This design was run with modified .lib files in place of the original ASAP7 PDK's. Gate delays, capacitances and power were changed (see the excerpt below), so these are not the results of the original ASAP7. The PDK's .lef, .gds and wire RC files are unchanged.

[src/rtl/fb_pkg.sv]
// ---------------------------------------------------------------------------
// fb_pkg
// Shared frame-buffer constants and the writer FSM state type. The VGA read
// side imports the same image geometry so both ends agree on the buffer map.
//
// Configuration macro: FB_CLEAR_EN -- when defined, the writer gains a CLEAR
// state that zero-fills the buffer before accepting pixel data.
// ---------------------------------------------------------------------------
package fb_pkg;

  localparam int IMG_W      = 100;
  localparam int IMG_H      = 100;
  localparam int NUM_PIXELS = IMG_W * IMG_H;  // 8-bit grayscale, row-major
  localparam int ADDR_W     = 16;

  typedef enum logic [2:0] {
    ST_IDLE     = 3'd0,
`ifdef FB_CLEAR_EN
    ST_CLEAR    = 3'd1,
`endif
    ST_ACCEPT   = 3'd2,
    ST_WRITE_LO = 3'd3,
    ST_DONE     = 3'd4
  } fb_state_e;

endpackage

[src/rtl/frame_buffer_writer.sv]
// ---------------------------------------------------------------------------
// frame_buffer_writer
// Unpacks 16-bit decrypted words (two pixels each) into byte writes to a
// frame buffer, one frame per start pulse. The high byte goes to the even
// address, the low byte to the following odd address.
//
// Configuration macro: FB_CLEAR_EN -- when defined, start first zero-fills
// addresses 0..NUM_PIXELS-1 (one per cycle) before accepting data.
//
// Ports
//   clk_25Mhz   in   sole clock, rising edge
//   rst         in   synchronous, active-high reset
//   start       in   one-cycle pulse, begins a frame (ignored while busy)
//   in_valid    in   in_data is valid
//   in_ready    out  word accepted this cycle (decoded: high only in ACCEPT)
//   in_data     in   [15:8] even-address pixel, [7:0] odd-address pixel
//   wr_en       out  frame-buffer write strobe
//   wr_addr     out  write address (holds when wr_en=0)
//   wr_data     out  write data (holds when wr_en=0)
//   busy        out  frame in progress
//   frame_done  out  one-cycle pulse after the last pixel is written
// ---------------------------------------------------------------------------
module frame_buffer_writer
  import fb_pkg::*;
#(
  parameter int NUM_PIXELS = fb_pkg::NUM_PIXELS,  // must be even
  parameter int ADDR_W     = fb_pkg::ADDR_W
) (
  input  logic              clk_25Mhz,
  input  logic              rst,
  input  logic              start,
  input  logic              in_valid,
  output logic              in_ready,
  input  logic [15:0]       in_data,
  output logic              wr_en,
  output logic [ADDR_W-1:0] wr_addr,
  output logic [7:0]        wr_data,
  output logic              busy,
  output logic              frame_done
);

  localparam logic [ADDR_W-1:0] LAST_ADDR = ADDR_W'(NUM_PIXELS - 1);

  fb_state_e         r_state;
  logic [ADDR_W-1:0] r_addr;      // even address of the word being unpacked
  logic [7:0]        r_lo_byte;   // low pixel held for the WRITE_LO cycle
  logic              r_wr_en;
  logic [ADDR_W-1:0] r_wr_addr;
  logic [7:0]        r_wr_data;
  logic              r_busy;
  logic              r_frame_done;

  logic [ADDR_W-1:0] w_addr_odd;

  assign w_addr_odd = r_addr + ADDR_W'(1);

  // Ready is decoded straight from the state so an accepted word is seen in
  // the same cycle; every other output is registered.
  assign in_ready   = (r_state == ST_ACCEPT);

  assign wr_en      = r_wr_en;
  assign wr_addr    = r_wr_addr;
  assign wr_data    = r_wr_data;
  assign busy       = r_busy;
  assign frame_done = r_frame_done;

  // NOTE: all state lives in one clocked block written only with <=, so every
  // right-hand side sees the pre-edge value and block order cannot matter.
  always_ff @(posedge clk_25Mhz) begin
    if (rst) begin
      r_state      <= ST_IDLE;
      r_addr       <= '0;
      r_lo_byte    <= '0;
      r_wr_en      <= 1'b0;
      r_wr_addr    <= '0;
      r_wr_data    <= '0;
      r_busy       <= 1'b0;
      r_frame_done <= 1'b0;
    end else begin
      r_frame_done <= 1'b0;

      case (r_state)
        ST_IDLE: begin
          r_wr_en <= 1'b0;
          // busy is still high for the frame_done cycle, which keeps a start
          // arriving right at the end of a frame from being taken.
          if (start && !r_busy) begin
            r_addr  <= '0;
            r_busy  <= 1'b1;
`ifdef FB_CLEAR_EN
            r_state <= ST_CLEAR;
`else
            r_state <= ST_ACCEPT;
`endif
          end else begin
            r_busy <= 1'b0;
          end
        end

`ifdef FB_CLEAR_EN
        ST_CLEAR: begin
          r_wr_en   <= 1'b1;
          r_wr_addr <= r_addr;
          r_wr_data <= '0;
          if (r_addr == LAST_ADDR) begin
            r_addr  <= '0;
            r_state <= ST_ACCEPT;
          end else begin
            r_addr  <= r_addr + ADDR_W'(1);
          end
        end
`endif

        ST_ACCEPT: begin
          if (in_valid) begin
            r_wr_en   <= 1'b1;
            r_wr_addr <= r_addr;
            r_wr_data <= in_data[15:8];
            r_lo_byte <= in_data[7:0];
            r_state   <= ST_WRITE_LO;
          end else begin
            r_wr_en   <= 1'b0;
          end
        end

        ST_WRITE_LO: begin
          r_wr_en   <= 1'b1;
          r_wr_addr <= w_addr_odd;
          r_wr_data <= r_lo_byte;
          // Stop on the last odd address so the counter never runs into the
          // next frame.
          if (w_addr_odd == LAST_ADDR) begin
            r_state <= ST_DONE;
          end else begin
            r_addr  <= r_addr + ADDR_W'(2);
            r_state <= ST_ACCEPT;
          end
        end

        ST_DONE: begin
          r_wr_en      <= 1'b0;
          r_frame_done <= 1'b1;
          r_state      <= ST_IDLE;
        end

        default: begin
          r_wr_en <= 1'b0;
          r_state <= ST_IDLE;
        end
      endcase
    end
  end

endmodule

[config.mk]
export PLATFORM = asap7
export DESIGN_NAME = frame_buffer_writer
export DESIGN_NICKNAME = d
export VERILOG_FILES = /design/src/rtl/fb_pkg.sv /design/src/rtl/frame_buffer_writer.sv
export SDC_FILE = /design/constraint.sdc
export NUM_CORES = 1
export LEC_CHECK = 0
export BC_NLDM_LIB_FILES = /design/modified/asap7sc7p5t_AO_RVT_FF_nldm_211120.lib /design/modified/asap7sc7p5t_INVBUF_RVT_FF_nldm_220122.lib /design/modified/asap7sc7p5t_OA_RVT_FF_nldm_211120.lib /design/modified/asap7sc7p5t_SIMPLE_RVT_FF_nldm_211120.lib /design/modified/asap7sc7p5t_SEQ_RVT_FF_nldm_220123.lib
export BUFFER_PORTS_ARGS = -buffer_cell BUFx2_ASAP7_75t_R
export CORE_UTILIZATION = 61
export CORNER = BC
export CTS_CLUSTER_SIZE = 16
export DETAILED_ROUTE_END_ITERATION = 8
export PLACE_DENSITY = 0.94
export SLEW_MARGIN = 5
export SYNTH_ARGS = -nofsm -noshare
export SYNTH_HDL_FRONTEND = slang
export SYNTH_SLANG_ARGS = --single-unit
[constraint.sdc]
# times in ps, capacitances in fF
create_clock -name clk_25Mhz -period 440 [get_ports clk_25Mhz]
set_input_delay 88 -clock clk_25Mhz [delete_from_list [all_inputs] [get_ports clk_25Mhz]]
set_output_delay 88 -clock clk_25Mhz [all_outputs]
set_load 2 [all_outputs]
[asap7_excerpts/config.mk]
# From asap7/config.mk (excerpt)
# The design's config.mk overrides what is set with ?=.
export DONT_USE_CELLS          = *x1p*_ASAP7* *xp*_ASAP7*
export DONT_USE_CELLS          += SDF* ICG*
export PLACE_DENSITY ?= 0.60
export MIN_ROUTING_LAYER       ?= M2
export MIN_CLK_ROUTING_LAYER   ?= M4
export MAX_ROUTING_LAYER       ?= M7
[asap7_excerpts/tech.lef]
# From asap7/lef/asap7_tech_1x_201209.lef (excerpt)
LAYER M2
  TYPE ROUTING ;
  DIRECTION HORIZONTAL ;
  WIDTH 0.018 ;
  PITCH 0.045 0.036 ;
END M2
LAYER M3
  TYPE ROUTING ;
  DIRECTION VERTICAL ;
  PITCH 0.036 ;
  WIDTH 0.018 ;
END M3
LAYER M4
  TYPE ROUTING ;
  DIRECTION HORIZONTAL ;
  PITCH 0.048 ;
  WIDTH 0.024 ;
END M4
LAYER M5
  TYPE ROUTING ;
  DIRECTION VERTICAL ;
  PITCH 0.048 ;
  WIDTH 0.024 ;
END M5
LAYER M6
  TYPE ROUTING ;
  DIRECTION HORIZONTAL ;
  PITCH 0.064 ;
  WIDTH 0.032 ;
END M6
LAYER M7
  TYPE ROUTING ;
  DIRECTION VERTICAL ;
  PITCH 0.064 ;
  WIDTH 0.032 ;
  TYPE ROUTING ;
  DIRECTION VERTICAL ;
END M7
# From asap7/lef/asap7sc7p5t_28_R_1x_220121a.lef (excerpt)
SITE asap7sc7p5t
  CLASS CORE ;
  SIZE 0.054 BY 0.270 ;
END asap7sc7p5t
[asap7_excerpts/setRC.tcl]
# From asap7/setRC.tcl (excerpt)
# kohm/um and fF/um, for estimates until the routed wires are extracted.
set_layer_rc -layer M2 -resistance 4.62311E-02 -capacitance 1.84542E-01
set_layer_rc -layer M3 -resistance 3.63251E-02 -capacitance 1.53955E-01
set_layer_rc -layer M4 -resistance 2.03083E-02 -capacitance 1.89434E-01
set_layer_rc -layer M5 -resistance 1.93005E-02 -capacitance 1.71593E-01
set_layer_rc -layer M6 -resistance 1.18619E-02 -capacitance 1.76146E-01
set_layer_rc -layer M7 -resistance 1.25311E-02 -capacitance 1.47030E-01
set_wire_rc -signal -resistance 3.23151E-02 -capacitance 1.73323E-01
set_wire_rc -clock -resistance 5.13971E-02 -capacitance 1.44549E-01
[asap7_excerpts/modified/cells.lib]
/* modified .lib (not the original values) */
/* Excerpt of the modified library that the flow read. It holds, for a selection of cell families,
   the type with the most total area after synthesis of the first run. Some cells of the worst setup
   path after synthesis of the first run are included. Delay tables are given for some arcs of that
   path, cut to the rows and columns near its slews and loads. Where several tables fit an arc's
   edges, the slowest sets its delay; tables that set no delay on this path are left out. Further
   tables are examples, with their first few index points only. All files have the units and
   conditions of the first. Everything else is left out. */
/* /design/modified/asap7sc7p5t_AO_RVT_FF_nldm_211120.lib (modified) */
library (asap7sc7p5t_AO_RVT_FF_nldm_211120) {
  delay_model : table_lookup;
  capacitive_load_unit (1,ff);
  leakage_power_unit : "1pW";
  time_unit : "1ps";
  voltage_unit : "1V";
  input_threshold_pct_fall : 50;
  input_threshold_pct_rise : 50;
  nom_voltage : 0.77;
  output_threshold_pct_fall : 50;
  output_threshold_pct_rise : 50;
  slew_lower_threshold_pct_fall : 10;
  slew_lower_threshold_pct_rise : 10;
  slew_upper_threshold_pct_fall : 90;
  slew_upper_threshold_pct_rise : 90;
  lu_table_template (delay_template_7x7_x1) {
    variable_1 : input_net_transition;
    variable_2 : total_output_net_capacitance;
  }
  cell (AOI211x1_ASAP7_75t_R) {
    area : 0.17496;
    leakage_power () {
      value : 50.3955;
    }
    pin (Y) {
      direction : output;
      function : "(!A1 * !B * !C) + (!A2 * !B * !C)";
    }
    pin (A1) {
      direction : input;
      capacitance : 0.851666;
    }
    pin (A2) {
      direction : input;
      capacitance : 0.92721;
    }
    pin (B) {
      direction : input;
      capacitance : 0.906818;
    }
    pin (C) {
      direction : input;
      capacitance : 0.985502;
    }
  }
  cell (AOI21x1_ASAP7_75t_R) {
    area : 0.11664;
    pin (Y) {
      direction : output;
      function : "(!A1 * !B) + (!A2 * !B)";
      timing () {
        related_pin : "B";
        timing_sense : negative_unate;
        timing_type : combinational;
        when : "(A1 * !A2)";
        cell_fall (delay_template_7x7_x1) {
          index_1 ("10, 20, 40");
          index_2 ("1.44, 2.88, 5.76, 11.52");
          values ( \
            "10.9648, 14.5669, 21.56, 35.1231", \
            "13.8962, 18.4492, 25.7594, 39.3722", \
            "17.7626, 23.855, 33.2811, 48.1279" \
          );
        }
      }
    }
    pin (A1) {
      direction : input;
      capacitance : 1.153;
    }
    pin (A2) {
      direction : input;
      capacitance : 1.01349;
    }
    pin (B) {
      direction : input;
      capacitance : 1.15471;
    }
  }
}
/* /design/modified/asap7sc7p5t_INVBUF_RVT_FF_nldm_220122.lib (modified) */
library (asap7sc7p5t_INVBUF_RVT_FF_nldm_211120) {
  lu_table_template (delay_template_7x7_x1) {
    variable_1 : input_net_transition;
    variable_2 : total_output_net_capacitance;
  }
  cell (BUFx6f_ASAP7_75t_R) {
    area : 0.1458;
    leakage_power () {
      value : 352.256;
    }
    pin (Y) {
      direction : output;
      function : "A";
      timing () {
        related_pin : "A";
        timing_sense : positive_unate;
        timing_type : combinational;
        cell_rise (delay_template_7x7_x1) {
          index_1 ("10, 20");
          index_2 ("2.88, 5.76, 11.52, 23.04");
          values ( \
            "21.6838, 24.557, 29.5074, 38.6755", \
            "25.9937, 28.9002, 33.872, 43.0957" \
          );
        }
      }
    }
    pin (A) {
      direction : input;
      capacitance : 1.2665;
    }
  }
  cell (INVx1_ASAP7_75t_R) {
    area : 0.04374;
    leakage_power () {
      value : 40.7702;
    }
    pin (Y) {
      direction : output;
      function : "!A";
    }
    pin (A) {
      direction : input;
      capacitance : 0.731576;
    }
  }
  cell (INVx4_ASAP7_75t_R) {
    area : 0.08748;
    pin (Y) {
      direction : output;
      function : "!A";
      timing () {
        related_pin : "A";
        timing_sense : negative_unate;
        timing_type : combinational;
        cell_rise (delay_template_7x7_x1) {
          index_1 ("10, 20");
          index_2 ("2.88, 5.76");
          values ( \
            "8.66733, 11.7804", \
            "11.3793, 15.4485" \
          );
        }
      }
    }
    pin (A) {
      direction : input;
      capacitance : 2.77483;
    }
  }
}
/* /design/modified/asap7sc7p5t_OA_RVT_FF_nldm_211120.lib (modified) */
library (asap7sc7p5t_OA_RVT_FF_nldm_211120) {
  lu_table_template (delay_template_7x7_x1) {
    variable_1 : input_net_transition;
    variable_2 : total_output_net_capacitance;
  }
  power_lut_template (power_template_7x7_x1) {
    variable_1 : input_transition_time;
    variable_2 : total_output_net_capacitance;
  }
  cell (OA211x2_ASAP7_75t_R) {
    area : 0.11664;
    leakage_power () {
      value : 98.883;
    }
    pin (Y) {
      direction : output;
      function : "(A1 * B * C) + (A2 * B * C)";
      internal_power () {
        related_pin : "C";
        when : "(!A1 * A2 * B)";
        rise_power (power_template_7x7_x1) {
          index_1 ("5, 10");
          index_2 ("1.44, 2.88, 5.76");
          values ( \
            "0.20559, 0.210965, 0.219237", \
            "0.203684, 0.208876, 0.21722" \
          );
        }
      }
    }
    pin (A1) {
      direction : input;
      capacitance : 0.600694;
    }
    pin (A2) {
      direction : input;
      capacitance : 0.633165;
    }
    pin (B) {
      direction : input;
      capacitance : 0.485089;
    }
    pin (C) {
      direction : input;
      capacitance : 0.49646;
    }
  }
  cell (OA33x2_ASAP7_75t_R) {
    area : 0.1458;
    pin (Y) {
      direction : output;
      function : "(A1 * B1) + (A1 * B2) + (A1 * B3) + (A2 * B1) + (A2 * B2) + (A2 * B3) + (A3 * B1) + (A3 * B2) + (A3 * B3)";
      timing () {
        related_pin : "A2";
        timing_sense : positive_unate;
        timing_type : combinational;
        when : "(!A1 * !A3 * B1 * B2 * B3)";
        cell_fall (delay_template_7x7_x1) {
          index_1 ("10, 20, 40");
          index_2 ("1.44, 2.88");
          values ( \
            "39.4791, 43.4632", \
            "42.4073, 46.4058", \
            "48.4959, 52.502" \
          );
        }
      }
    }
    pin (A1) {
      direction : input;
      capacitance : 0.642169;
    }
    pin (A2) {
      direction : input;
      capacitance : 0.609842;
    }
    pin (A3) {
      direction : input;
      capacitance : 0.681032;
    }
    pin (B1) {
      direction : input;
      capacitance : 0.680249;
    }
    pin (B2) {
      direction : input;
      capacitance : 0.658687;
    }
    pin (B3) {
      direction : input;
      capacitance : 0.720261;
    }
  }
}
/* /design/modified/asap7sc7p5t_SIMPLE_RVT_FF_nldm_211120.lib (modified) */
library (asap7sc7p5t_SIMPLE_RVT_FF_nldm_250407) {
  lu_table_template (delay_template_7x7) {
    variable_1 : input_net_transition;
    variable_2 : total_output_net_capacitance;
  }
  power_lut_template (power_template_7x7) {
    variable_1 : input_transition_time;
    variable_2 : total_output_net_capacitance;
  }
  cell (AND4x1_ASAP7_75t_R) {
    area : 0.10206;
    cell_leakage_power : 88.8395;
    leakage_power () {
      value : 88.8395;
    }
    pin (Y) {
      direction : output;
      function : "(A * B * C * D)";
      timing () {
        related_pin : "A";
        timing_sense : positive_unate;
        timing_type : combinational;
        cell_rise (delay_template_7x7) {
          index_1 ("5, 10, 20");
          index_2 ("0.72, 1.44");
          values ( \
            "18.6536, 21.4812", \
            "19.7881, 22.6144", \
            "22.3274, 25.1409" \
          );
        }
      }
    }
    pin (A) {
      direction : input;
      capacitance : 0.62471;
    }
    pin (B) {
      direction : input;
      capacitance : 0.583166;
    }
    pin (C) {
      direction : input;
      capacitance : 0.581505;
    }
    pin (D) {
      direction : input;
      capacitance : 0.598553;
    }
  }
  cell (NAND2x1_ASAP7_75t_R) {
    area : 0.08748;
    cell_leakage_power : 106.613;
    leakage_power () {
      value : 106.613;
    }
    pin (Y) {
      direction : output;
      function : "(!A) + (!B)";
      timing () {
        related_pin : "A";
        timing_sense : negative_unate;
        timing_type : combinational;
        cell_rise (delay_template_7x7) {
          index_1 ("5, 10");
          index_2 ("0.72, 1.44, 2.88");
          values ( \
            "7.75494, 9.7572, 13.6493", \
            "9.39398, 11.4082, 15.3268" \
          );
        }
      }
      internal_power () {
        related_pin : "B";
        rise_power (power_template_7x7) {
          index_1 ("5, 10, 20");
          index_2 ("0.72, 1.44, 2.88");
          values ( \
            "0.202014, 0.220866, 0.238116", \
            "0.184248, 0.200605, 0.21963", \
            "0.177968, 0.187753, 0.20088" \
          );
        }
      }
    }
    pin (A) {
      direction : input;
      capacitance : 1.28399;
    }
    pin (B) {
      direction : input;
      capacitance : 1.28585;
    }
  }
  cell (NOR2x1_ASAP7_75t_R) {
    area : 0.08748;
    cell_leakage_power : 43.1205;
    leakage_power () {
      value : 43.1205;
    }
    pin (Y) {
      direction : output;
      function : "(!A * !B)";
    }
    pin (A) {
      direction : input;
      capacitance : 0.849763;
    }
    pin (B) {
      direction : input;
      capacitance : 0.861268;
    }
  }
  cell (NOR2x2_ASAP7_75t_R) {
    area : 0.1458;
    pin (Y) {
      direction : output;
      function : "(!A * !B)";
      timing () {
        related_pin : "B";
        timing_sense : negative_unate;
        timing_type : combinational;
        cell_rise (delay_template_7x7) {
          index_1 ("10, 20");
          index_2 ("1.44, 2.88");
          values ( \
            "7.18114, 9.19633", \
            "8.88722, 11.5566" \
          );
        }
      }
    }
    pin (A) {
      direction : input;
      capacitance : 1.64448;
    }
    pin (B) {
      direction : input;
      capacitance : 1.73673;
    }
  }
  cell (OR3x1_ASAP7_75t_R) {
    area : 0.08748;
    cell_leakage_power : 91.0084;
    leakage_power () {
      value : 91.0084;
    }
    pin (Y) {
      direction : output;
      function : "(A) + (B) + (C)";
      timing () {
        related_pin : "A";
        timing_sense : positive_unate;
        timing_type : combinational;
        cell_rise (delay_template_7x7) {
          index_1 ("10, 20");
          index_2 ("0.72, 1.44, 2.88");
          values ( \
            "11.1644, 13.2059, 17.0349", \
            "13.0473, 15.1183, 18.9997" \
          );
        }
      }
    }
    pin (A) {
      direction : input;
      capacitance : 0.692917;
    }
    pin (B) {
      direction : input;
      capacitance : 0.649978;
    }
    pin (C) {
      direction : input;
      capacitance : 0.685044;
    }
  }
}
/* /design/modified/asap7sc7p5t_SEQ_RVT_FF_nldm_220123.lib (modified) */
library (asap7sc7p5t_SEQ_RVT_FF_nldm_220123) {
  lu_table_template (delay_template_7x7) {
    variable_1 : input_net_transition;
    variable_2 : total_output_net_capacitance;
  }
  power_lut_template (passive_power_template_7x1) {
    variable_1 : input_transition_time;
  }
  cell (DFFHQNx1_ASAP7_75t_R) {
    area : 0.2916;
    leakage_power () {
      value : 156.726;
    }
    pin (QN) {
      direction : output;
      function : "IQN";
      timing () {
        related_pin : "CLK";
        timing_sense : non_unate;
        timing_type : rising_edge;
        cell_fall (delay_template_7x7) {
          index_1 ("5, 10");
          index_2 ("0.72, 1.44");
          values ( \
            "50.9092, 56.5466", \
            "53.3187, 58.961" \
          );
        }
      }
    }
    pin (CLK) {
      direction : input;
      capacitance : 0.407168;
      internal_power () {
        when : "(!D * !QN)";
        fall_power (passive_power_template_7x1) {
          index_1 ("5, 10");
          values ( \
            "0.496358, 0.492351" \
          );
        }
      }
    }
    pin (D) {
      direction : input;
      capacitance : 0.484653;
    }
    ff (IQN,IQNN) {
      clocked_on : "CLK";
      next_state : "!D";
    }
  }
}
The following results are with the modified .lib, not the original.
# The excerpt's cells in the synthesized netlist of the first run
[synth_cell_usage]
columns = ["cell_type", "count", "total_area_um2"]
rows = [
  ["DFFHQNx1", 53, 15.455],
  ["OA211x2", 34, 3.966],
  ["NAND2x1", 26, 2.274],
  ["OR3x1", 24, 2.100],
  ["INVx1", 44, 1.925],
  ["AOI211x1", 8, 1.400],
  ["BUFx6f", 6, 0.875],
  ["AND4x1", 8, 0.816],
  ["NOR2x1", 7, 0.612],
  ["AOI21x1", 5, 0.583],
  ["NOR2x2", 1, 0.146],
  ["OA33x2", 1, 0.146],
  ["INVx4", 1, 0.087],
  ["other types (21)", 69, 7.363],
  ["all cells", 287, 37.748],
]

# Cell delays on the worst setup path before layout of the first run
# No wires, ideal clock.
[synth_path_start]
path_kind = "flip-flop to flip-flop"
launch_clock_arrival_ps = 0.0
[synth_path_arcs]
columns = ["cell_type", "pins", "edges", "input_transition_ps", "load_cap_fF", "arc_delay_ps"]
rows = [
  ["DFFHQNx1", "CLK->QN", "rise->fall", 0.0, 1.26, 52.7],
  ["BUFx6f", "A->Y", "fall->fall", 25.7, 7.04, 33.9],
  ["INVx4", "A->Y", "fall->rise", 16.9, 2.01, 9.4],
  ["OR3x1", "A->Y", "rise->rise", 10.6, 1.27, 12.8],
  ["BUFx6f", "A->Y", "rise->rise", 10.7, 8.34, 27.1],
  ["AOI21x1", "B->Y", "rise->fall", 20.0, 4.43, 22.4],
  ["BUFx6f", "A->Y", "fall->fall", 34.0, 8.24, 38.1],
  ["OA33x2", "A2->Y", "fall->fall", 19.2, 1.73, 43.0],
  ["NOR2x2", "B->Y", "fall->rise", 17.6, 0.48, 6.8],
]
[synth_path_end]
arrival_ps = 246.4
t_required_ps = 416.0
path_slack_ps = 169.6

The following results are with the modified .lib, not the original.
==> impl_metrics.csv, run 1 <==
group,metric,value,unit
power_and_ir_drop,peakVddDrop,1.47,mV
status,status,"finished clean",
synthesis,syn_area,37.7,µm²
floorplanning,die_w,9.87,µm
timing,worst_pin_slew,210,ps
floorplanning,die_area,97.3,µm²
placement,gp_congestion,0.515,
setup_path,start_kind,"flop",
global_route,grt_max_degree,37,
worst_hold_path,min_path_type,"in2reg",
drt,ant_nets,0,
synthesis,netlist_instances,287,
setup_path,startpoint,"r_state[2]$_SDFFE_PP0P_",
clock_tree,cts_sinks,53,
drt,wl_m3,323,µm
clock_tree,clock_latency,72,ps
global_route,track_usage,8.35,%
timing,finClkSkew,5.70,ps
timing,worst_slack,102,ps
clock_tree,tritoncts,"built",
placement,hpwl,492,µm
drt,route.m4.wl,73,µm
synthesis,syn_nets,307,
timing,slew_violations,0,
finish,antenna_cells,0,
drt,wl_m2,245,µm
synthesis,synth_cell_types,34,
finish,final.fill_count,298,
finish,final_layout_size_suffix_gt1_share,35.4,%
timing,fin_crit_sh,76.8,%
clock_tree,cts.repair.resized,0,
power_and_ir_drop,p_per_area,6180,nW/µm²
setup_path,cp_max_fo,19,
drt,top_layer_used,"M5",
floorplanning,core,59.2,µm²
drt,wirelength,663,µm
setup_path,r2r-start,"r_state[2]$_SDFFE_PP0P_",
clock_tree,cts.path.max_buffers,2,
finish,area_growth,9.81,%
drt,post_drt_wl_per_cell,1.75,µm
drt,vias,2676,
synthesis,synth_seq_cells,53,
placement,post-place-ws,112,ps
placement,numPortBuffers,47,
timing,slew_headroom,34.5,%
setup_path,end_kind,"flop",
global_route,overflow,0,
clock_tree,cts_hold_buf,0,
timing,fmax,2960,MHz
floorplanning,start_util,63.8,%
floorplanning,die_h,9.87,µm
clock_tree,cts_buffers,5,
synthesis,seq_area_frac_synth,40.9,%
timing,setup_viol,0,
clock_tree,ctsHtreeMaxLevel,2,
synthesis,synth.avg_cell_area,0.132,µm²
global_route,grt_pass1_vias,2410,
power_and_ir_drop,p_leak,29.6,nW
synthesis,ys_warn_count,1,
floorplanning,ioPinCount,48,
timing,period_minus_slack,338,ps
drt,viasPerCell,7.08,
clock_tree,root_buffer,"BUFx2",
timing,tns,0,ps
timing,finalHoldViolations,0,
clock_tree,post-cts-setup-buffers,0,
worst_hold_path,worstHoldStart,"in_data[5]",
drt,drc,0,
finish,final_nets,342,
clock_tree,cts.clk_slew.worst_paths,47,ps
setup_path,critical_path_arrival,394,ps
floorplanning,rows,28,
global_route,grt_first_pass_wirelength,1.07,mm
drt,drt_iter0_drc,84,
setup_path,crit_required,496,ps
drt,drtPass1Iterations,4,
setup_path,path_class,"reg2reg",
finish,utilization,70.0,%
run,drv_cap,0,
timing,rsz0062_at_grt,"no",
[cells by family after synthesis]
kind of cell,synth area share [%]
flops,40.9
simple gates,26.2
compound gates,22.1
buf+inv,10.8
[routing by layer]
layer  GRT usage (%)  vias to the layer above
M2              18.5                     1411
M1                 -                     1067
M3              16.7                      175
M6                 0                        0
M7                 0                        -
M4              3.35                       23
M5              2.15                        0
[cell usage after synthesis (all sizes together)]
master | number | area, µm²
NAND3 | 1 | 0.160
OR5 | 1 | 0.117
AND2 | 8 | 0.700
NOR2 | 8 | 0.758
OA211 | 34 | 3.97
NAND2 | 26 | 2.27
OAI21 | 4 | 0.467
AO221 | 2 | 0.292
AO21 | 8 | 0.744
AND5 | 5 | 0.758
OA33 | 1 | 0.146
AND4 | 9 | 0.933
AND3 | 10 | 0.991
AOI211 | 8 | 1.40
INV | 45 | 2.01
DFFHQN | 53 | 15.5
OR2 | 1 | 0.0875
OR3 | 24 | 2.10
AO31 | 1 | 0.233
BUF | 20 | 2.06
AOI21 | 5 | 0.583
OR4 | 7 | 0.714
OA21 | 5 | 0.510
NOR3 | 1 | 0.292
[sequential cells by signal (all words and copies together), names as in the netlist]
| name | flops |
|---|---|
| busy | 1 |
| frame_done | 1 |
| r_addr | 15 |
| r_lo_byte | 8 |
| r_state | 3 |
| wr_addr | 16 |
| wr_data | 8 |
| wr_en | 1 |
[layout make-up]
class | count | area, µm² | share of cell area (%)
Timing Repair Buffer | 48 | 3.51 | 8.48
Multi-Input combinational cell | 169 | 18.2 | 44.0
Clock buffer | 7 | 0.612 | 1.48
Inverter | 45 | 2.01 | 4.85
Sequential cell | 53 | 15.5 | 37.3
Tap cell | 56 | 1.63 | 3.94
[cells in the final DEF, fill, tap and decap left out]
master / count
AO31x2: 1
AOI211x1: 8
NOR2x1: 7
BUFx3: 1
NAND3x1: 1
DFFHQNx1: 53
NOR2x2: 1
AND5x2: 1
AND3x4: 1
AND2x2: 8
AND4x2: 1
OR5x1: 1
NAND2x1: 26
OR3x1: 24
OR4x1: 7
AO21x1: 5
AO221x1: 2
OAI21x1: 4
BUFx2: 53
OA21x2: 5
INVx4: 1
NOR3x2: 1
AOI21x1: 5
INVx1: 44
OA33x2: 1
AND3x1: 9
OA211x2: 34
OR2x2: 1
AND5x1: 4
BUFx8: 1
AND4x1: 8
AO21x2: 3
[critical path, stage by stage, from the launching register on]
cell and delay, ps:
DFFHQNx1 103, INVx4 14, OR3x1 57, AOI21x1 88
AND5x1 38, AO21x1 20
[power breakdown]
group	switching (mW)	internal [mW]
logic	0.0299	0.0236
clock network	0.0460	0.0191
registers	0.00520	0.132
[worst paths after layout]
kind	slack, ps	cells after the start	end
min	37	2	r_lo_byte[5]$_SDFFE_PP0P_
max	102	5	r_addr[15]$_SDFFE_PP0P_
max reg2reg	102	5	r_addr[15]$_SDFFE_PP0P_
min reg2reg	63	1	wr_data[1]$_SDFFE_PP0P_
[per-stage QoR]
step	area, µm²	std cells	hold WS [ps]	power [mW]
5_1_grt	41.5	378	35.2	0.263
3_3_place_gp	40.8	371	64.7	0.195
4_1_cts	41.5	378	38.8	0.256
3_5_place_dp	40.8	371	65.3	0.195
2_1_floorplan	37.7	287	63.6	0.184
6_report	41.5	378	37.3	0.256
Note: power is estimated with default switching activity, not from simulation.
==> run 2, diff against run 1 <==
--- a/config.mk
+++ b/config.mk
@@ -7,11 +7,11 @@
 export LEC_CHECK = 0
 export BC_NLDM_LIB_FILES = /design/modified/asap7sc7p5t_AO_RVT_FF_nldm_211120.lib /design/modified/asap7sc7p5t_INVBUF_RVT_FF_nldm_220122.lib /design/modified/asap7sc7p5t_OA_RVT_FF_nldm_211120.lib /design/modified/asap7sc7p5t_SIMPLE_RVT_FF_nldm_211120.lib /design/modified/asap7sc7p5t_SEQ_RVT_FF_nldm_220123.lib
 export BUFFER_PORTS_ARGS = -buffer_cell BUFx2_ASAP7_75t_R
-export CORE_UTILIZATION = 61
+export CORE_UTILIZATION = 51
 export CORNER = BC
 export CTS_CLUSTER_SIZE = 16
 export DETAILED_ROUTE_END_ITERATION = 8
-export PLACE_DENSITY = 0.94
+export PLACE_DENSITY = 0.85
 export SLEW_MARGIN = 5
 export SYNTH_ARGS = -nofsm -noshare
 export SYNTH_HDL_FRONTEND = slang
==> constraint.sdc (replaced) <==
# times in ps, capacitances in fF
create_clock -name clk_25Mhz -period 310 [get_ports clk_25Mhz]
set_input_delay 62 -clock clk_25Mhz [delete_from_list [all_inputs] [get_ports clk_25Mhz]]
set_output_delay 62 -clock clk_25Mhz [all_outputs]
set_load 2 [all_outputs]
The following results are with the modified .lib, not the original.
==> run 2 against run 1 <==
Critical path depth is the same. Global-route usage is 0.58 points lower. Register-to-register slack got worse by 90 ps. Worst setup slack worse by 90 ps. Clock-buffer cell count is the same. Wire length up 3.5%. Total power increased by 42%. Hold slack lost 26 ps.
==> impl_metrics.csv, run 2 (same netlist as run 1, synthesis figures left out) <==
group,metric,value,unit
power_and_ir_drop,p_leak,31.0,nW
finish,final_cell_mix,"54 x BUFx2, 53 x DFFHQNx1, 44 x INVx1",
timing,worst_pin_slew,128,ps
floorplanning,ioPinCount,48,
power_and_ir_drop,switching_share,32.9,%
floorplanning,rows,31,
drt,vias,2683,
drt,post_drt_wl_per_cell,1.75,µm
clock_tree,cts_buffers,5,
global_route,gr-usage-m2,16.9,%
worst_hold_path,min_path_type,"in2reg",
drt,drt_iter0_drc,70,
clock_tree,root_buffer,"BUFx2",
finish,antenna_cells,0,
power_and_ir_drop,clkPwrFrac,24.9,%
finish,final_cells,393,
power_and_ir_drop,p_sw,0.120,mW
floorplanning,die_w,10.6,µm
setup_path,critical_path_arrival,353,ps
timing,fmax,3360,MHz
drt,drc,0,
run,drv_cap,0,
placement,gp_congestion,0.548,
floorplanning,start_util,52.9,%
placement,numPortBuffers,47,
setup_path,r2r_end,"r_addr[3]$_SDFFE_PP0P_",
finish,area_growth,12.5,%
timing,fin_crit_sh,96.1,%
power_and_ir_drop,pwr-share-seq,53.6,%
global_route,gr-usage-m3,16.0,%
setup_path,r2r_slack,12,ps
clock_tree,cts.repair.resized,0,
status,status,"finished clean",
finish,largest_register_ffs,16,
clock_tree,cts.clk_slew.worst_paths,49,ps
finish,final.fill_count,373,
drt,ant_nets,0,
clock_tree,tritoncts,"built",
setup_path,crit_required,365,ps
timing,setup_viol,0,
timing,slew_headroom,59.9,%
clock_tree,cts_sinks,53,
drt,wirelength,686,µm
timing,rsz0062_at_grt,"no",
setup_path,end_kind,"flop",
placement,place_inst,384,
timing,tns,0,ps
clock_tree,cts.path.max_buffers,2,
setup_path,path_class,"reg2reg",
drt,viasPerCell,6.83,
floorplanning,die_h,10.6,µm
power_and_ir_drop,peakVddDrop,2.34,mV
setup_path,cp-endpoint,"r_addr[3]$_SDFFE_PP0P_",
setup_path,cp_max_fo,16,
clock_tree,ctsHtreeMaxLevel,2,
power_and_ir_drop,intPower,0.244,mW
global_route,grt_pass1_vias,2598,
clock_tree,clock_latency,71,ps
global_route,track_usage,7.78,%
timing,finalHoldViolations,0,
floorplanning,core,71.4,µm²
setup_path,start_kind,"flop",
clock_tree,cts_hold_buf,0,
finish,layout_commonest_cell,"BUFx2",
global_route,overflow,0,
setup_path,r2r_cells,5,
setup_path,r2r-start,"r_addr[1]$_SDFFE_PP0P_",
placement,hpwl,504,µm
global_route,grt_first_pass_wirelength,1.15,mm
global_route,grt_max_degree,37,
finish,final_layout_size_suffix_gt1_share,37.2,%
floorplanning,die_area,112,µm²
timing,period_minus_slack,298,ps
global_route,top_usage_layer,"M2",
timing,finClkSkew,6.02,ps
setup_path,startpoint,"r_addr[1]$_SDFFE_PP0P_",
power_and_ir_drop,combPwrFrac,21.5,%
power_and_ir_drop,p_per_area,8570,nW/µm²
global_route,use_m4,2.98,%
drt,drtPass1Iterations,4,
finish,final_nets,350,
timing,slew_violations,0,
==> run 2: changes by cell type in the layout (fill, tap and decap cells not counted), sizes merged <==
cell  change
BUF       +8
INV       +1
==> run 2: through the flow <==
| step | power [mW] | utilization [%] | worst slack, ps | area [µm²] | hold WS (ps) |
|---|---|---|---|---|---|
| after global routing | 0.376 | 59.5 | 5.08 | 42.5 | 7.53 |
| after floorplan | 0.261 | - | 39.6 | 37.7 | 63.6 |
| after global placement | 0.278 | 58.5 | 28.1 | 41.8 | 64.4 |
| final | 0.364 | 59.5 | 12.2 | 42.5 | 11.7 |
| after detailed placement | 0.278 | 58.5 | 23.1 | 41.8 | 65.0 |
| after CTS | 0.364 | 59.4 | 7.51 | 42.4 | 11.3 |
==> run 2: area by class of cell <==
| cell class | instances | area [µm²] | share of cell area (%) |
|---|---|---|---|
| clock inverter | 1 | 0.0729 | 0.172 |
| inverter | 45 | 2.01 | 4.74 |
| multi-input combinational | 169 | 18.2 | 42.9 |
| tap | 62 | 1.81 | 4.26 |
| sequential | 53 | 15.5 | 36.4 |
| clock buffer | 7 | 0.510 | 1.20 |
| timing repair buffer | 56 | 4.39 | 10.3 |
==> run 2: repair_timing <==
item | 4_1_cts | 5_1_grt
endpoints found under the hold margin | 0 | 0
setup buffers | 0 | 1
setup endpoints to repair | 0 | 1
==> run 2: worst max-delay path, stage by stage, from the launching register on <==
cell      delay (ps)
DFFHQNx1         102
NOR3x2            26
AND5x2            36
AOI21x1           47
OA33x2            62
NOR2x2             7
==> run 2: how the worst min path moves through the flow <==
stage	from	end	slack (ps)	cells past startpoint
after floorplan	r_lo_byte[0]$_SDFFE_PP0P_	wr_data[0]$_SDFFE_PP0P_	64	1
after global placement	r_lo_byte[0]$_SDFFE_PP0P_	wr_data[0]$_SDFFE_PP0P_	64	1
after detailed placement	r_lo_byte[0]$_SDFFE_PP0P_	wr_data[0]$_SDFFE_PP0P_	65	1
after CTS	in_data[3]	r_lo_byte[3]$_SDFFE_PP0P_	11	2
after global routing	in_data[3]	r_lo_byte[3]$_SDFFE_PP0P_	8	2
final	in_data[4]	r_lo_byte[4]$_SDFFE_PP0P_	12	2
==> run 2: power groups by stage <==
stage          clock, mW  combinational, mW  sequential [mW]
6_report          0.0905             0.0784            0.195
5_1_grt           0.0964             0.0828            0.196
4_1_cts           0.0906             0.0781            0.195
3_5_place_dp           0             0.0774            0.201
3_3_place_gp           0             0.0772            0.201
2_1_floorplan          0             0.0608            0.200
==> run 2: routing by layer <==
metal	up-vias	routed length [µm]
M5	0	24
M6	0	0
M7	-	0
M1	1084	-
M4	30	77
M3	184	333
M2	1385	251
==> run 3, diff against run 2 <==
--- a/config.mk
+++ b/config.mk
@@ -7,6 +7,7 @@
 export LEC_CHECK = 0
 export BC_NLDM_LIB_FILES = /design/modified/asap7sc7p5t_AO_RVT_FF_nldm_211120.lib /design/modified/asap7sc7p5t_INVBUF_RVT_FF_nldm_220122.lib /design/modified/asap7sc7p5t_OA_RVT_FF_nldm_211120.lib /design/modified/asap7sc7p5t_SIMPLE_RVT_FF_nldm_211120.lib /design/modified/asap7sc7p5t_SEQ_RVT_FF_nldm_220123.lib
 export BUFFER_PORTS_ARGS = -buffer_cell BUFx2_ASAP7_75t_R
+export CORE_ASPECT_RATIO = 1.25
 export CORE_UTILIZATION = 51
 export CORNER = BC
 export CTS_CLUSTER_SIZE = 16
The following results are with the modified .lib, not the original.
==> run 3 against run 2 <==
Combinational power about the same. Largest power group unchanged. Global-route usage is 0.30 points lower. Clock-buffer cell count is the same. Largest cell class unchanged. Clock power about the same. Highest routed layer unchanged. Clock skew grew 1.6 ps.
==> impl_metrics.csv, run 3 (same netlist as run 1, synthesis figures left out) <==
group,metric,value,unit
clock_tree,cts_hold_buf,0,
timing,tns,0,ps
status,status,"finished clean",
finish,final_layout_size_suffix_gt1_share,38.2,%
drt,drtPass1Iterations,4,
drt,vias,2697,
finish,final_nets,354,
setup_path,path_class,"reg2out",
run,drv_cap,0,
setup_path,start_kind,"flop",
floorplanning,die_area,113,µm²
global_route,grt_first_pass_wirelength,1.11,mm
drt,post_drt_wl_per_cell,1.67,µm
global_route,grt_max_degree,37,
finish,layout_commonest_cell,"BUFx2",
placement,hpwl,505,µm
finish,seqCellArea,15.5,µm²
clock_tree,ctsHtreeMaxLevel,2,
clock_tree,tritoncts,"built",
timing,slew_violations,0,
setup_path,critical_path_arrival,237,ps
floorplanning,rows,35,
global_route,track_usage,7.48,%
floorplanning,die_w,9.69,µm
placement,place_inst,394,
timing,worst_slack,11.1,ps
timing,finalHoldViolations,0,
timing,fmax,3350,MHz
power_and_ir_drop,p_leak,31.3,nW
clock_tree,cts.clk_slew.worst_paths,51,ps
finish,area_growth,13.8,%
setup_path,cp_slowest_cell,"DFFHQNx1",
setup_path,path_delay_family,"flip-flops",
setup_path,slowest_delay,83,ps
worst_hold_path,min_path_type,"in2reg",
finish,final_cell_mix,"54 x BUFx2, 52 x DFFHQNx1, 44 x INVx1",
power_and_ir_drop,p_per_area,8480,nW/µm²
clock_tree,cts.path.max_buffers,2,
finish,multi_input_area,18.2,µm²
floorplanning,core,72.5,µm²
clock_tree,cts_buffers,5,
setup_path,end_kind,"output pin",
clock_tree,root_buffer,"BUFx2",
timing,setup_viol,0,
placement,numPortBuffers,47,
timing,slew_headroom,60.4,%
drt,wirelength,676,µm
timing,fin_crit_sh,96.4,%
finish,largest_register_ffs,16,
floorplanning,start_util,52.1,%
setup_path,critPathBufInv,2,
global_route,grt_pass1_vias,2571,
finish,final.fill_count,366,
floorplanning,ioPinCount,48,
timing,finClkSkew,7.64,ps
timing,rsz0062_at_grt,"no",
drt,viasPerCell,6.66,
finish,antenna_cells,0,
clock_tree,cts_sinks,53,
timing,worst_pin_slew,127,ps
drt,ant_nets,0,
finish,final_cells,405,
drt,drt_iter0_drc,70,
placement,post-place-ws,16.5,ps
global_route,overflow,0,
timing,period_minus_slack,299,ps
power_and_ir_drop,peakVddDrop,2.12,mV
placement,gp_congestion,0.558,
clock_tree,clock_latency,72,ps
setup_path,cp_cell_sequence,"INVx1 -> AND3x1 -> BUFx2",
floorplanning,die_h,11.6,µm
setup_path,cp_max_fo,5,
setup_path,crit_required,248,ps
drt,drc,0,
==> run 3: changes by cell type in the layout (fill, tap and decap cells not counted) <==
cell,change
BUFx3,+6
BUFx6f,-2
DFFHQNx1,-1
DFFHQNx2,+1
==> run 3: final cells by class <==
cell class	count	area share, %
multi-input combinational	169	42.4
tap	70	4.75
clock inverter	1	0.170
inverter	45	4.68
sequential	53	36.0
timing repair buffer	60	10.8
clock buffer	7	1.19
==> run 3: path summary, 6_finish.rpt <==
| path | from | endpoint | slack (ps) | depth (start not counted) |
|---|---|---|---|---|
| worst max-delay path | r_state[1]$_SDFFE_PP0P_ | in_ready | 11 | 3 |
| worst min-delay path | rst | r_addr[9]$_SDFFE_PP0P_ | 11 | 2 |
| worst max register to register | r_state[2]$_SDFFE_PP0P_ | r_addr[1]$_SDFFE_PP0P_ | 13 | 6 |
| worst min register to register | r_lo_byte[1]$_SDFFE_PP0P_ | wr_data[1]$_SDFFE_PP0P_ | 68 | 1 |
==> run 3: report_power, final <==
group,switching [mW],internal (mW),total [mW]
Clock,0.0690,0.0215,0.0906
Combinational,0.0436,0.0347,0.0784
Sequential,0.00713,0.188,0.195
==> run 3: timing repair <==
action                                  4_1_cts  5_1_grt
endpoints found under the setup margin        0        3
gates resized for setup                       0        1
setup buffers                                 0        3
==> run 3: through the flow <==
stage	cell area (µm²)	hold slack (ps)	util [%]	power (mW)
3_3_place_gp	42.1	64.9	58.1	0.278
6_report	43.0	11.3	59.3	0.364
2_1_floorplan	37.7	63.6	-	0.261
4_1_cts	42.7	9.33	58.9	0.363
5_1_grt	43.0	5.47	59.3	0.378
3_5_place_dp	42.1	64.9	58.1	0.278
==> run 3: layer usage <==
metal | vias up | GRT usage, % | routed length, µm | share of wire, %
M6 | 0 | 0 | 0 | 0
M1 | 1092 | - | - | -
M3 | 166 | 15.7 | 346 | 51
M4 | 33 | 2.15 | 51 | 7.5
M7 | - | 0 | 0 | 0
M2 | 1406 | 15.8 | 247 | 37
M5 | 0 | 2.67 | 31 | 4.6
==> run 3: worst register-to-register path: cells and delay by family (launching register included) <==
family | cells | stage delay (ps)
flip-flops | 1 | 100
buffers and inverters | 2 | 65
AO/OA/AOI/OAI | 2 | 61
AND/OR/NAND/NOR | 2 | 54
